File: config.mk
export PLATFORM = asap7
export DESIGN_NAME = clock_set_ctrl
export DESIGN_NICKNAME = d
export VERILOG_FILES = /design/src/rtl/clock_pkg.sv /design/src/rtl/tick_gen.sv /design/src/rtl/clock_set_ctrl.sv
export SDC_FILE = /design/constraint.sdc
export NUM_CORES = 1
export LEC_CHECK = 0
export BUFFER_PORTS_ARGS = -buffer_cell BUFx2_ASAP7_75t_R
export CAP_MARGIN = 40
export CORE_MARGIN = 1.2
export CORE_UTILIZATION = 53
export CORNER = TC
export DETAILED_ROUTE_END_ITERATION = 12
export PLACE_DENSITY_LB_ADDON = 0.12
export SLEW_MARGIN = 0
export SYNTH_ARGS = -nofsm -noshare
export SYNTH_HDL_FRONTEND = slang
export SYNTH_SLANG_ARGS = --single-unit
File: constraint.sdc
# times in ps, capacitances in fF
create_clock -name clk -period 280 [get_ports clk]
set_input_delay 0 -clock clk [delete_from_list [all_inputs] [get_ports clk]]
set_output_delay 0 -clock clk [all_outputs]
set_load 2 [all_outputs]
File: src/rtl/clock_pkg.sv
// Shared types, limits and BCD helpers for the time-set controller.
package clock_pkg;

  typedef enum logic [1:0] {
    RUN     = 2'd0,
    SET_HR  = 2'd1,
    SET_MIN = 2'd2
  } set_state_t;

  localparam logic [3:0] HR_MAX_TENS  = 4'd2;
  localparam logic [3:0] HR_MAX_UNITS = 4'd3;
  localparam logic [3:0] MIN_MAX_TENS = 4'd5;
  localparam logic [3:0] BCD_MAX      = 4'd9;

  // HH:MM as four BCD digits
  typedef struct packed {
    logic [3:0] hr_tens;
    logic [3:0] hr_units;
    logic [3:0] min_tens;
    logic [3:0] min_units;
  } bcd_time_t;

  // Hours +1 with 23 -> 00 wrap; minutes untouched
  function automatic bcd_time_t inc_hours(input bcd_time_t t);
    bcd_time_t r;
    r = t;
    if (t.hr_tens == HR_MAX_TENS && t.hr_units == HR_MAX_UNITS) begin
      r.hr_tens  = 4'd0;
      r.hr_units = 4'd0;
    end else if (t.hr_units == BCD_MAX) begin
      r.hr_tens  = t.hr_tens + 4'd1;
      r.hr_units = 4'd0;
    end else begin
      r.hr_units = t.hr_units + 4'd1;
    end
    return r;
  endfunction

  // Minutes +1 with 59 -> 00 wrap; no carry into hours
  function automatic bcd_time_t inc_minutes(input bcd_time_t t);
    bcd_time_t r;
    r = t;
    if (t.min_tens == MIN_MAX_TENS && t.min_units == BCD_MAX) begin
      r.min_tens  = 4'd0;
      r.min_units = 4'd0;
    end else if (t.min_units == BCD_MAX) begin
      r.min_tens  = t.min_tens + 4'd1;
      r.min_units = 4'd0;
    end else begin
      r.min_units = t.min_units + 4'd1;
    end
    return r;
  endfunction

  // Any illegal digit or out-of-range field is replaced by 00 for that field only
  function automatic bcd_time_t sanitise(input bcd_time_t t);
    bcd_time_t r;
    r = t;
    if (t.hr_units > BCD_MAX || t.hr_tens > HR_MAX_TENS ||
        (t.hr_tens == HR_MAX_TENS && t.hr_units > HR_MAX_UNITS)) begin
      r.hr_tens  = 4'd0;
      r.hr_units = 4'd0;
    end
    if (t.min_units > BCD_MAX || t.min_tens > MIN_MAX_TENS) begin
      r.min_tens  = 4'd0;
      r.min_units = 4'd0;
    end
    return r;
  endfunction

endpackage

File: src/rtl/tick_gen.sv
// Prescaler producing a one-cycle registered tick every TICK_DIV enabled cycles.
// Ports: clk, reset (async active-low), en (count enable; low holds count at 0),
//        clr (synchronous clear, overrides en), tick (registered pulse).
module tick_gen #(
  parameter int unsigned TICK_DIV = 50_000_000
) (
  input  logic clk,
  input  logic reset,
  input  logic en,
  input  logic clr,
  output logic tick
);

  localparam int unsigned CW = $clog2(TICK_DIV);

  logic [CW-1:0] cnt;

  // tick is registered alongside the count reaching TICK_DIV-1
  always_ff @(posedge clk or negedge reset) begin
    if (!reset) begin
      cnt  <= '0;
      tick <= 1'b0;
    end else if (clr || !en) begin
      cnt  <= '0;
      tick <= 1'b0;
    end else begin
      cnt  <= (cnt == CW'(TICK_DIV - 1)) ? '0 : cnt + CW'(1);
      tick <= (cnt == CW'(TICK_DIV - 2));
    end
  end

endmodule

File: src/rtl/clock_set_ctrl.sv
// Time-set controller: button synchronisers and edge detect, RUN/SET_HR/SET_MIN
// FSM with BCD shadow editing, and the second-tick prescaler.
// Inputs : clk, reset (async active-low), btn_mode, btn_inc (async levels),
//          cur_hr_tens/units, cur_min_tens/units (live BCD time).
// Outputs: sec_tick, load (one-cycle strobes), set_* (shadow BCD time),
//          edit_hr, edit_min (current edit field). All registered.
module clock_set_ctrl
  import clock_pkg::*;
#(
  parameter int unsigned TICK_DIV = 50_000_000
) (
  input  logic       clk,
  input  logic       reset,
  input  logic       btn_mode,
  input  logic       btn_inc,
  input  logic [3:0] cur_hr_tens,
  input  logic [3:0] cur_hr_units,
  input  logic [3:0] cur_min_tens,
  input  logic [3:0] cur_min_units,
  output logic       sec_tick,
  output logic       load,
  output logic [3:0] set_hr_tens,
  output logic [3:0] set_hr_units,
  output logic [3:0] set_min_tens,
  output logic [3:0] set_min_units,
  output logic       edit_hr,
  output logic       edit_min
);

  logic [2:0] mode_sync, inc_sync;
  logic       mode_press, inc_press;
  set_state_t state, state_d;
  bcd_time_t  shadow, shadow_d, cur_time;
  logic       load_d;

  assign cur_time = {cur_hr_tens, cur_hr_units, cur_min_tens, cur_min_units};

  // Two sync flops, third flop for edge detect; the press pulse is registered
  always_ff @(posedge clk or negedge reset) begin
    if (!reset) begin
      mode_sync  <= '0;
      inc_sync   <= '0;
      mode_press <= 1'b0;
      inc_press  <= 1'b0;
    end else begin
      mode_sync  <= {mode_sync[1:0], btn_mode};
      inc_sync   <= {inc_sync[1:0], btn_inc};
      mode_press <= mode_sync[1] & ~mode_sync[2];
      inc_press  <= inc_sync[1] & ~inc_sync[2];
    end
  end

  // State and registered outputs
  always_ff @(posedge clk or negedge reset) begin
    if (!reset) begin
      state    <= RUN;
      shadow   <= '0;
      load     <= 1'b0;
      edit_hr  <= 1'b0;
      edit_min <= 1'b0;
    end else begin
      state    <= state_d;
      shadow   <= shadow_d;
      load     <= load_d;
      edit_hr  <= (state_d == SET_HR);
      edit_min <= (state_d == SET_MIN);
    end
  end

  // Next state; mode has priority over inc when both arrive together
  always_comb begin
    state_d  = state;
    shadow_d = shadow;
    load_d   = 1'b0;
    case (state)
      RUN: begin
        if (mode_press) begin
          state_d  = SET_HR;
          shadow_d = sanitise(cur_time);
        end
      end
      SET_HR: begin
        if (mode_press)     state_d  = SET_MIN;
        else if (inc_press) shadow_d = inc_hours(shadow);
      end
      SET_MIN: begin
        if (mode_press) begin
          state_d = RUN;
          load_d  = 1'b1;
        end else if (inc_press) begin
          shadow_d = inc_minutes(shadow);
        end
      end
      default: state_d = RUN;
    endcase
  end

  assign set_hr_tens   = shadow.hr_tens;
  assign set_hr_units  = shadow.hr_units;
  assign set_min_tens  = shadow.min_tens;
  assign set_min_units = shadow.min_units;

  // Enable follows the next state so tick stops on the same edge as RUN exit;
  // clearing during and after load puts the next tick TICK_DIV cycles past load
  tick_gen #(.TICK_DIV(TICK_DIV)) u_tick_gen (
    .clk   (clk),
    .reset (reset),
    .en    (state_d == RUN),
    .clr   (load_d | load),
    .tick  (sec_tick)
  );

endmodule

==> results of run 1 <==
[report_power, final]
part	switching [µW]	internal [µW]
combinational	203	188
sequential	33.5	203
clock	78.4	25.1
total	315	417
[layout by cell type (no fill, tap or decap), drive strengths merged]
master,n
TIEHI,54
OAI21,9
OR4,20
OR5,3
AO221,2
BUF,134
OR3,18
OA22,2
AO32,8
AO31,1
AND4,2
AO22,6
CKINVDC,1
DFFASRHQN,54
XOR2,5
NOR2,10
INV,42
AND2,15
AND3,25
OA21,7
OR2,7
AO21,15
NAND2,22
AOI22,3
XNOR2,3
AOI21,2
AO211,1
OA211,3
[synthesized netlist by cell type (3+ instances only)]
library cell / count / area [µm²]
DFFASRHQNx1: 54 / 20.47
INVx1: 40 / 1.750
AND3x1: 24 / 2.100
NAND2x1: 22 / 1.925
OR4x1: 19 / 1.939
OR3x1: 18 / 1.575
AO21x1: 15 / 1.312
AND2x2: 13 / 1.137
NOR2x1: 10 / 0.8748
OAI21x1: 9 / 1.050
AO32x1: 8 / 0.9331
OA21x2: 7 / 0.7144
OR2x2: 7 / 0.6124
AO22x1: 6 / 0.7873
BUFx2: 6 / 0.4374
XOR2x2: 5 / 0.8019
AOI22x1: 3 / 0.4374
OA211x2: 3 / 0.3499
OR5x1: 3 / 0.3499
XNOR2x2: 3 / 0.4811
[area by class of cell]
| type | count | area [µm²] | area share [%] |
|---|---|---|---|
| multi-input cells | 189 | 19.39 | 34.14 |
| repair buffers | 129 | 10.10 | 17.79 |
| clock inverters | 3 | 0.4957 | 0.8727 |
| flip-flops and latches | 54 | 20.47 | 36.04 |
| clock buffers | 5 | 0.3645 | 0.6417 |
| inverters | 40 | 1.750 | 3.080 |
| well taps | 64 | 1.866 | 3.285 |
| tie cells | 54 | 2.362 | 4.158 |
[layer usage]
layer / global-route usage, % / wire, µm / vias up
M6: 0 / 0 / 0
M7: 0 / 0 / -
M2: 17.55 / 304 / 1828
M3: 19.44 / 459 / 168
M1: - / - / 1325
M4: 2.011 / 71 / 28
M5: 2.017 / 27 / 0
[stage by stage]
stage	std cells	setup TNS [ps]
floorplan	344	-287.6
global placement	479	-5.040
detailed placement	479	-21.25
CTS	535	-91.16
global route	538	-150.6
finish	538	-96.78
[how the worst max path moves through the flow]
| stage | to | from |
|---|---|---|
| 2_1_floorplan | u_tick_gen.cnt[22] | u_tick_gen.cnt[0] |
| 3_3_place_gp | u_tick_gen.cnt[22] | u_tick_gen.cnt[0] |
| 3_5_place_dp | u_tick_gen.cnt[22] | u_tick_gen.cnt[0] |
| 4_1_cts | u_tick_gen.cnt[22] | u_tick_gen.cnt[0] |
| 5_1_grt | u_tick_gen.cnt[22] | u_tick_gen.cnt[0] |
| 6_report | u_tick_gen.cnt[22] | u_tick_gen.cnt[0] |
[timing repair]
action,CTS,global route
setup endpoints to repair,9,14
setup buffers,0,1
endpoints found under the hold margin,69,2
pin swaps,1,0
hold buffers,48,2
gates resized for setup,0,3
[logic make-up after synthesis]
logic type	share of synthesized area, %
xor+xnor	3.043
other cells	0.1037
simple gates	26.63
compound gates	16.29
flops	48.55
buf+inv	5.394
[flip-flops by register name, summed over array words and instances, names as in the netlist, 3 cells and up]
register	cells
set_hr_tens	4
set_min_units	4
set_min_tens	4
inc_sync	3
mode_sync	3
set_hr_units	4
u_tick_gen.cnt	26
[tightest hold or removal path, stage by stage]
cell and delay (ps):
BUFx2 15, BUFx2 19, BUFx2 18, AO32x1 18, AO22x1 20
==> out/metrics.cfg, run 1 <==
[finish]
fill_cells=439
areaGrowthSynthToFinish_pct=34.72
final_nets=493
final_cell_area_um2=56.80
drive_gt1_share_pct=38.82
final_util_pct=74.24
n_antenna_cell=0

[synthesis]
syn_avg_cell_area_um2=0.1449
syn-cell-area_um2=42.17
synth_seq_cells=54
synth-main-ff-cell=DFFASRHQNx1
ys_async_sr_fraction_pct=100.0
synth_cell_types=31
synth_seq_area_share_pct=48.55
yosys_warnings=1
syn_inst=291

[cts]
cts_made_buffers=5
clk_pin_slew_ps=52
cts_max_level=2
cts_root_buf=BUFx2
clkLatencyLatePin_ps=61
clock_sinks=54
cts_tree=done
cts_buffer_depth=2

[status]
status=complete, but fails checks
violations=negative setup slack

[sta]
min_period_ps=298.8
worst_clock_skew_ps=7.467
holdWs_ps=6.382
max_freq_mhz=3347
worstMarginPinSlew_ps=223.9
final-hold-violation-count=0
rsz0062_at_grt=yes
final_max_slew_viol_count=0
setup_viol=8
max_slew_margin_pct=30.04
min_period_over_period_pct=106.7
final.setup.worst_slack_ps=-18.79

[worst_setup_path]
crit_path_end_kind=flip-flop
regToRegEndpoint=u_tick_gen.cnt[22]
worst-path-buf-inv=0
reg2reg_depth=5
critPathLaunchType=flip-flop
crit_required_ps=326
cp_max_fo=5
path_delay_family=simple AND/OR/NAND/NOR gates
cpPeakStageDelay_ps=69
cp.arrival_ps=344
crit_slowest_cell=DFFASRHQNx1
r2r-start=u_tick_gen.cnt[0]
rrSetupSlack_ps=-19
worstSetupPathType=reg2reg
path_cells=OR5x1 -> OR4x2 -> OR4x1 -> XOR2x2 -> AND2x4
path_depth=5

[worst_hold_path]
worstHoldStart=cur_min_tens[1]
hold_path.class=in2reg
worstHoldEndpoint=set_min_tens[1]
hold_depth=5

[detailed_routing]
vias=3349
routed_via_density=6.225
firstDrtPassIters=4
drt_iter0_markers=75
drc_errors=0
drtAntennaViolNets=0
wl_um=863
wl_per_cell_um=1.604

[global_route]
grt.overflow.total=0
grt_start_max_net_pins=52
grt_pass1_vias=3252
grt_pass1_wl_um=1438
grt.total_usage_pct=8.505

[die]
ioPinCount=40
die_x_um=11.32
start_util_pct=55.11
die_h_um=11.32
core_um2=76.52
dieArea_um2=128.1
fp-row-count=32

[power]
power_leakage_uw=0.04301
peakVddDrop_v=0.003928
cellPowerDensity_nw_per_um2=12880
finalPower_uw=731.4

[placement]
post_dp_cell_area_um2=52.14
port_buffers=39
routabilityCongestion=0.5462
dp_slack_ps=-6.203
dp_hpwl_um=616.7

[flow_run]
drv_cap=0

(Power assumes the default switching activity.)
==> run 2: changes to the inputs <==
- GPL_TIMING_DRIVEN: unset -> 0
==> run 2 against run 1 <==
The run still ends with negative setup slack unresolved. Global-route usage shrank 0.40 points. Design area shrank 1.9%. Sequential power grew 2%. First-iteration DRC count grew 28%. Core utilization shrank 1.4 points. Via count is essentially flat. Clock-buffer cell count grew 2. Register-to-register slack lost 9 ps. Sequential share of layout area grew 0.70 points. Clock power grew 8%. Setup slack lost 8.8 ps. Flip-flop and latch count is the same. Critical endpoint unchanged. Largest power group unchanged. Highest routed layer unchanged.
==> out/metrics.cfg, run 2 (same netlist as run 1, synthesis figures left out) <==
[global_route]
grt.total_usage_pct=8.104  ; -0.40 points
grt.overflow.total=0  ; unchanged
grt_pass1_wl_um=1383  ; -3.8%
grt_pass1_vias=3123  ; -4.0%
grt_start_max_net_pins=54  ; +3.8%

[worst_setup_path]
r2r-start=u_tick_gen.cnt[3]
cp.arrival_ps=351  ; +7 ps
worstSetupPathType=reg2reg
crit_required_ps=324  ; -2 ps
cp_max_fo=6  ; +1
regToRegEndpoint=u_tick_gen.cnt[22]
crit_path_end_kind=flip-flop
critPathLaunchType=flip-flop
rrSetupSlack_ps=-28  ; -9 ps
reg2reg_depth=5  ; unchanged

[sta]
max_freq_mhz=3251  ; -2.9%
final-hold-violation-count=0  ; unchanged
final_max_slew_viol_count=0  ; unchanged
max_slew_margin_pct=26.08  ; -4.0 points
setup_viol=17  ; +9
worst_clock_skew_ps=6.895  ; -0.5714 ps
min_period_ps=307.6  ; +8.819 ps
min_period_over_period_pct=109.9  ; +3.1 points
worstMarginPinSlew_ps=236.5  ; +12.66 ps
final.setup.worst_slack_ps=-27.61  ; -8.819 ps
rsz0062_at_grt=yes

[finish]
regMostFlops=u_tick_gen.cnt
n_antenna_cell=0  ; unchanged
final_util_pct=72.83  ; -1.4 points
fill_cells=390  ; -11%
final_cell_mix=97 x BUFx2, 54 x DFFASRHQNx1, 54 x TIEHIx1, 39 x INVx1, 24 x AND3x1
final_common_cell=BUFx2
largest_reg_flops=26  ; unchanged
drive_gt1_share_pct=37.09  ; -1.7 points
regArea_um2=20.47  ; unchanged
fin_cells=525  ; -2.4%
multi_input_area_um2=19.46  ; +0.38%
final_nets=480  ; -2.6%
areaGrowthSynthToFinish_pct=32.16

[detailed_routing]
routed_via_density=6.377  ; +2.4%
drc_errors=0  ; unchanged
drtAntennaViolNets=0  ; unchanged
firstDrtPassIters=4  ; unchanged
wl_per_cell_um=1.602  ; -0.14%
vias=3348  ; -0.030%
wl_um=841  ; -2.5%
drt_iter0_markers=96  ; +28%

[cts]
cts_max_level=2  ; unchanged
cts_root_buf=BUFx2
clk_pin_slew_ps=50  ; -2 ps
cts_buffer_depth=2  ; unchanged
clock_sinks=54  ; unchanged
cts_tree=done
clkLatencyLatePin_ps=60  ; about the same
cts_made_buffers=5  ; unchanged

[placement]
dp_hpwl_um=551.8  ; -11%
port_buffers=39  ; unchanged
routabilityCongestion=0.5632  ; +3.1%
dp_cells=447  ; -6.7%

[die]
ioPinCount=40  ; unchanged
die_h_um=11.32  ; unchanged
start_util_pct=55.11  ; unchanged
dieArea_um2=128.1  ; unchanged
die_x_um=11.32  ; unchanged
fp-row-count=32  ; unchanged
core_um2=76.52  ; unchanged

[worst_hold_path]
worstHoldStart=cur_hr_tens[2]
worstHoldEndpoint=set_hr_units[3]
hold_depth=6  ; +1
hold_path.class=in2reg

[status]
violations=negative setup slack
status=complete, but fails checks

[power]
cellPowerDensity_nw_per_um2=12820  ; -0.40%
power_leakage_uw=0.04165  ; -3.2%
peakVddDrop_v=0.004052  ; +3.2%

[flow_run]
drv_cap=0  ; unchanged

run 2: cell count changes in the layout (fill, tap and decap cells not counted), sizes merged:
cell	change
CKINVDC	-1
BUF	-11
INV	-1
run 2: critical path, stage by stage, from the launching register on:
cell         delay, ps
DFFASRHQNx1         76
OR5x1               56
OR4x2               54
OR4x1               47
XOR2x2              38
AND2x4              18
run 2: routing by layer:
layer | GRT usage, % | vias up | routed length [µm]
M1 | - | 1299 | -
M2 | 16.95 | 1848 | 294
M3 | 18.29 | 175 | 454
M4 | 2.011 | 26 | 71
M5 | 1.885 | 0 | 22
M6 | 0 | 0 | 0
M7 | 0 | - | 0
run 2: power by group:
| part | switching, µW | internal [µW] | total, µW |
|---|---|---|---|
| clock | 73.1 | 39.2 | 112 |
| sequential | 38.8 | 203 | 242 |
| combinational | 194 | 166 | 360 |
run 2: what timing repair did:
action                     4_1_cts  5_1_grt
resized for setup                7        3
pin swaps                       14        9
setup buffers                   10       14
hold endpoints to repair        69        0
hold buffers                    47        0
setup endpoints to repair       19       28
run 2: layout make-up:
class	instances	area share, %
clock buffer	7	1.151
sequential	54	36.73
tie	54	4.239
inverter	40	3.166
buffer	6	0.9158
clock inverter	1	0.1832
timing repair buffer	110	15.33
tap	64	3.349
multi-input combinational	189	34.93
run 2: metrics by stage:
stage / hold WS, ps / power, µW / setup slack (ps) / instance area, µm² / setup TNS, ps
after global placement: 5.378 / 572.7 / -53.95 / 49.19 / -450.0
final: 2.206 / 714.6 / -27.61 / 55.72 / -265.5
after global routing: 0.7884 / 741.5 / -32.81 / 55.72 / -360.0
after floorplan: -21.16 / 500.5 / -40.47 / 44.48 / -287.6
after detailed placement: 5.482 / 576.0 / -56.37 / 49.19 / -475.8
after CTS: 1.037 / 703.8 / -49.69 / 54.49 / -526.5
run 2: worst max path at each step:
| stage | startpoint | to | slack [ps] |
|---|---|---|---|
| floorplan | u_tick_gen.cnt[0] | u_tick_gen.cnt[22] | -40 |
| global placement | u_tick_gen.cnt[0] | u_tick_gen.cnt[22] | -54 |
| detailed placement | u_tick_gen.cnt[0] | u_tick_gen.cnt[22] | -56 |
| CTS | u_tick_gen.cnt[3] | u_tick_gen.cnt[22] | -50 |
| global route | u_tick_gen.cnt[3] | u_tick_gen.cnt[22] | -33 |
| finish | u_tick_gen.cnt[3] | u_tick_gen.cnt[22] | -28 |
==> run 3: changes to the inputs <==
- RECOVER_POWER: unset -> 100
==> run 3 against run 2 <==
The run still ends with negative setup slack unresolved. Design area decreased by 0.18%. Clock-buffer cell count did not move. Global-route usage is the same. Clock power about the same. Critical path type unchanged. Largest cell class unchanged. Largest power group unchanged. Highest routed layer unchanged.
==> out/metrics.cfg, run 3 (same netlist as run 1, synthesis figures left out) <==
[sta]
final.setup.worst_slack_ps=-27.63  ; -0.01740 ps
min_period_ps=307.6  ; +0.01740 ps
worstMarginPinSlew_ps=236.5  ; -0.05185 ps
setup_viol=23  ; +6
min_period_over_period_pct=109.9  ; about the same
final_max_slew_viol_count=0  ; unchanged
worst_clock_skew_ps=6.894  ; -0.0007700 ps
max_slew_margin_pct=26.10  ; about the same
max_freq_mhz=3251  ; about the same
rsz0062_at_grt=yes
final-hold-violation-count=0  ; unchanged

[die]
core_um2=76.52  ; unchanged
die_h_um=11.32  ; unchanged
start_util_pct=55.11  ; unchanged
dieArea_um2=128.1  ; unchanged
ioPinCount=40  ; unchanged
fp-row-count=32  ; unchanged
die_x_um=11.32  ; unchanged

[detailed_routing]
vias=3363  ; +0.45%
wl_per_cell_um=1.608  ; +0.36%
drtAntennaViolNets=0  ; unchanged
wl_um=844  ; +0.36%
firstDrtPassIters=4  ; unchanged
drc_errors=0  ; unchanged
routed_via_density=6.406  ; +0.45%
drt_iter0_markers=92  ; -4.2%

[status]
violations=negative setup slack
status=complete, but fails checks

[cts]
cts_max_level=2  ; unchanged
cts_root_buf=BUFx2
clk_pin_slew_ps=50  ; about the same
cts_buffer_depth=2  ; unchanged
cts_made_buffers=5  ; unchanged
cts_tree=done
clkLatencyLatePin_ps=60  ; about the same
clock_sinks=54  ; unchanged

[worst_setup_path]
crit_path_end_kind=flip-flop
reg2reg_depth=5  ; unchanged
worst-path-buf-inv=0  ; unchanged
cp.arrival_ps=351  ; about the same
worstSetupPathType=reg2reg
critPathLaunchType=flip-flop
path_delay_family=simple AND/OR/NAND/NOR gates
cp_max_fo=6  ; unchanged
path_cells=OR5x1 -> OR4x2 -> OR4x1 -> XOR2x2 -> AND2x4
crit_required_ps=324  ; about the same
crit_slowest_cell=DFFASRHQNx1
crit_path_start=u_tick_gen.cnt[3]
path_depth=5  ; unchanged
r2r-start=u_tick_gen.cnt[3]
cpPeakStageDelay_ps=76  ; about the same

[finish]
areaGrowthSynthToFinish_pct=31.92
regMostFlops=u_tick_gen.cnt
multi_input_area_um2=19.46  ; unchanged
largest_reg_flops=26  ; unchanged
final_common_cell=BUFx2
fin_cells=525  ; unchanged
regArea_um2=20.47  ; unchanged
final_cell_mix=99 x BUFx2, 54 x DFFASRHQNx1, 54 x TIEHIx1, 40 x INVx1, 24 x AND3x1
n_antenna_cell=0  ; unchanged
final_nets=480  ; unchanged
fill_cells=391  ; +0.26%
drive_gt1_share_pct=36.88  ; -0.22 points

[worst_hold_path]
hold_path.class=in2reg
worstHoldStart=cur_hr_tens[2]
hold_depth=6  ; unchanged

[global_route]
grt_pass1_vias=3123  ; unchanged
grt.overflow.total=0  ; unchanged
grt.total_usage_pct=8.104  ; unchanged
grt_start_max_net_pins=54  ; unchanged
grt_pass1_wl_um=1383  ; unchanged

[placement]
routabilityCongestion=0.5632  ; unchanged
dp_slack_ps=-56.37  ; unchanged
port_buffers=39  ; unchanged
dp_hpwl_um=551.8  ; unchanged
dp_cells=447  ; unchanged

[power]
cellPowerDensity_nw_per_um2=12770  ; -0.44%
power_leakage_uw=0.04143  ; -0.53%
peakVddDrop_v=0.003905  ; -3.6%

[flow_run]
drv_cap=0  ; unchanged

run 3: changes by cell type in the layout (fill, tap and decap cells not counted):
cell and change:
INVx2 -1, BUFx3 -1, INVx1 +1, BUFx6f -1, BUFx2 +2
run 3: path summary, 6_finish.rpt:
kind | endpoint | slack, ps
worst max-delay path | u_tick_gen.cnt[22] | -28
worst min-delay path | set_hr_units[3] | 2
worst max register to register | u_tick_gen.cnt[22] | -28
worst min register to register | mode_sync[1] | 45
max in group asynchronous | set_min_tens[1] | 181
min in group asynchronous | set_hr_units[0] | 10
run 3: where the power goes:
part | internal [µW] | leakage, µW | switching [µW]
Combinational | 162 | 0.0324 | 194
Sequential | 203 | 0.00816 | 38.2
Clock | 39.2 | 0.000844 | 73.1
Total | 404 | 0.0414 | 306
run 3: worst min-delay path, delay by kind of cell:
family	cells	cell delay (ps)
buffers and inverters	2	32
AO/OA/AOI/OAI	1	9
AND/OR/NAND/NOR	3	43
run 3: routing by layer:
| metal | vias to the layer above | global-route usage [%] | wire length [µm] |
|---|---|---|---|
| M7 | - | 0 | 0 |
| M6 | 0 | 0 | 0 |
| M5 | 0 | 1.885 | 22 |
| M4 | 26 | 2.011 | 71 |
| M3 | 178 | 18.29 | 455 |
| M2 | 1860 | 16.95 | 295 |
| M1 | 1299 | - | - |
run 3: layout make-up:
cell class	count	area share [%]
inverters	40	3.145
tie cells	54	4.246
flip-flops and latches	54	36.80
clock buffers	7	1.153
plain buffers	6	0.7864
clock inverters	1	0.1835
repair buffers	110	15.33
multi-input cells	189	34.99
well taps	64	3.355
run 3: timing repair:
action,4_1_cts,5_1_grt
endpoints found under the setup margin,19,28
pin swaps,14,9
gates resized for setup,7,3
hold buffers,47,0
setup buffers,10,14
hold endpoints to repair,69,0
run 3: metrics by stage:
| stage | setup TNS (ps) | util, % | power [µW] | hold slack, ps | area, µm² |
|---|---|---|---|---|---|
| after detailed placement | -475.8 | 64.29 | 576.0 | 5.482 | 49.19 |
| after floorplan | -287.6 | - | 500.5 | -21.16 | 44.48 |
| after global routing | -457.4 | 72.69 | 736.7 | 0.7884 | 55.62 |
| final | -284.0 | 72.69 | 710.1 | 2.206 | 55.62 |
| after CTS | -526.5 | 71.21 | 703.8 | 1.037 | 54.49 |
| after global placement | -450.0 | 64.29 | 572.7 | 5.378 | 49.19 |
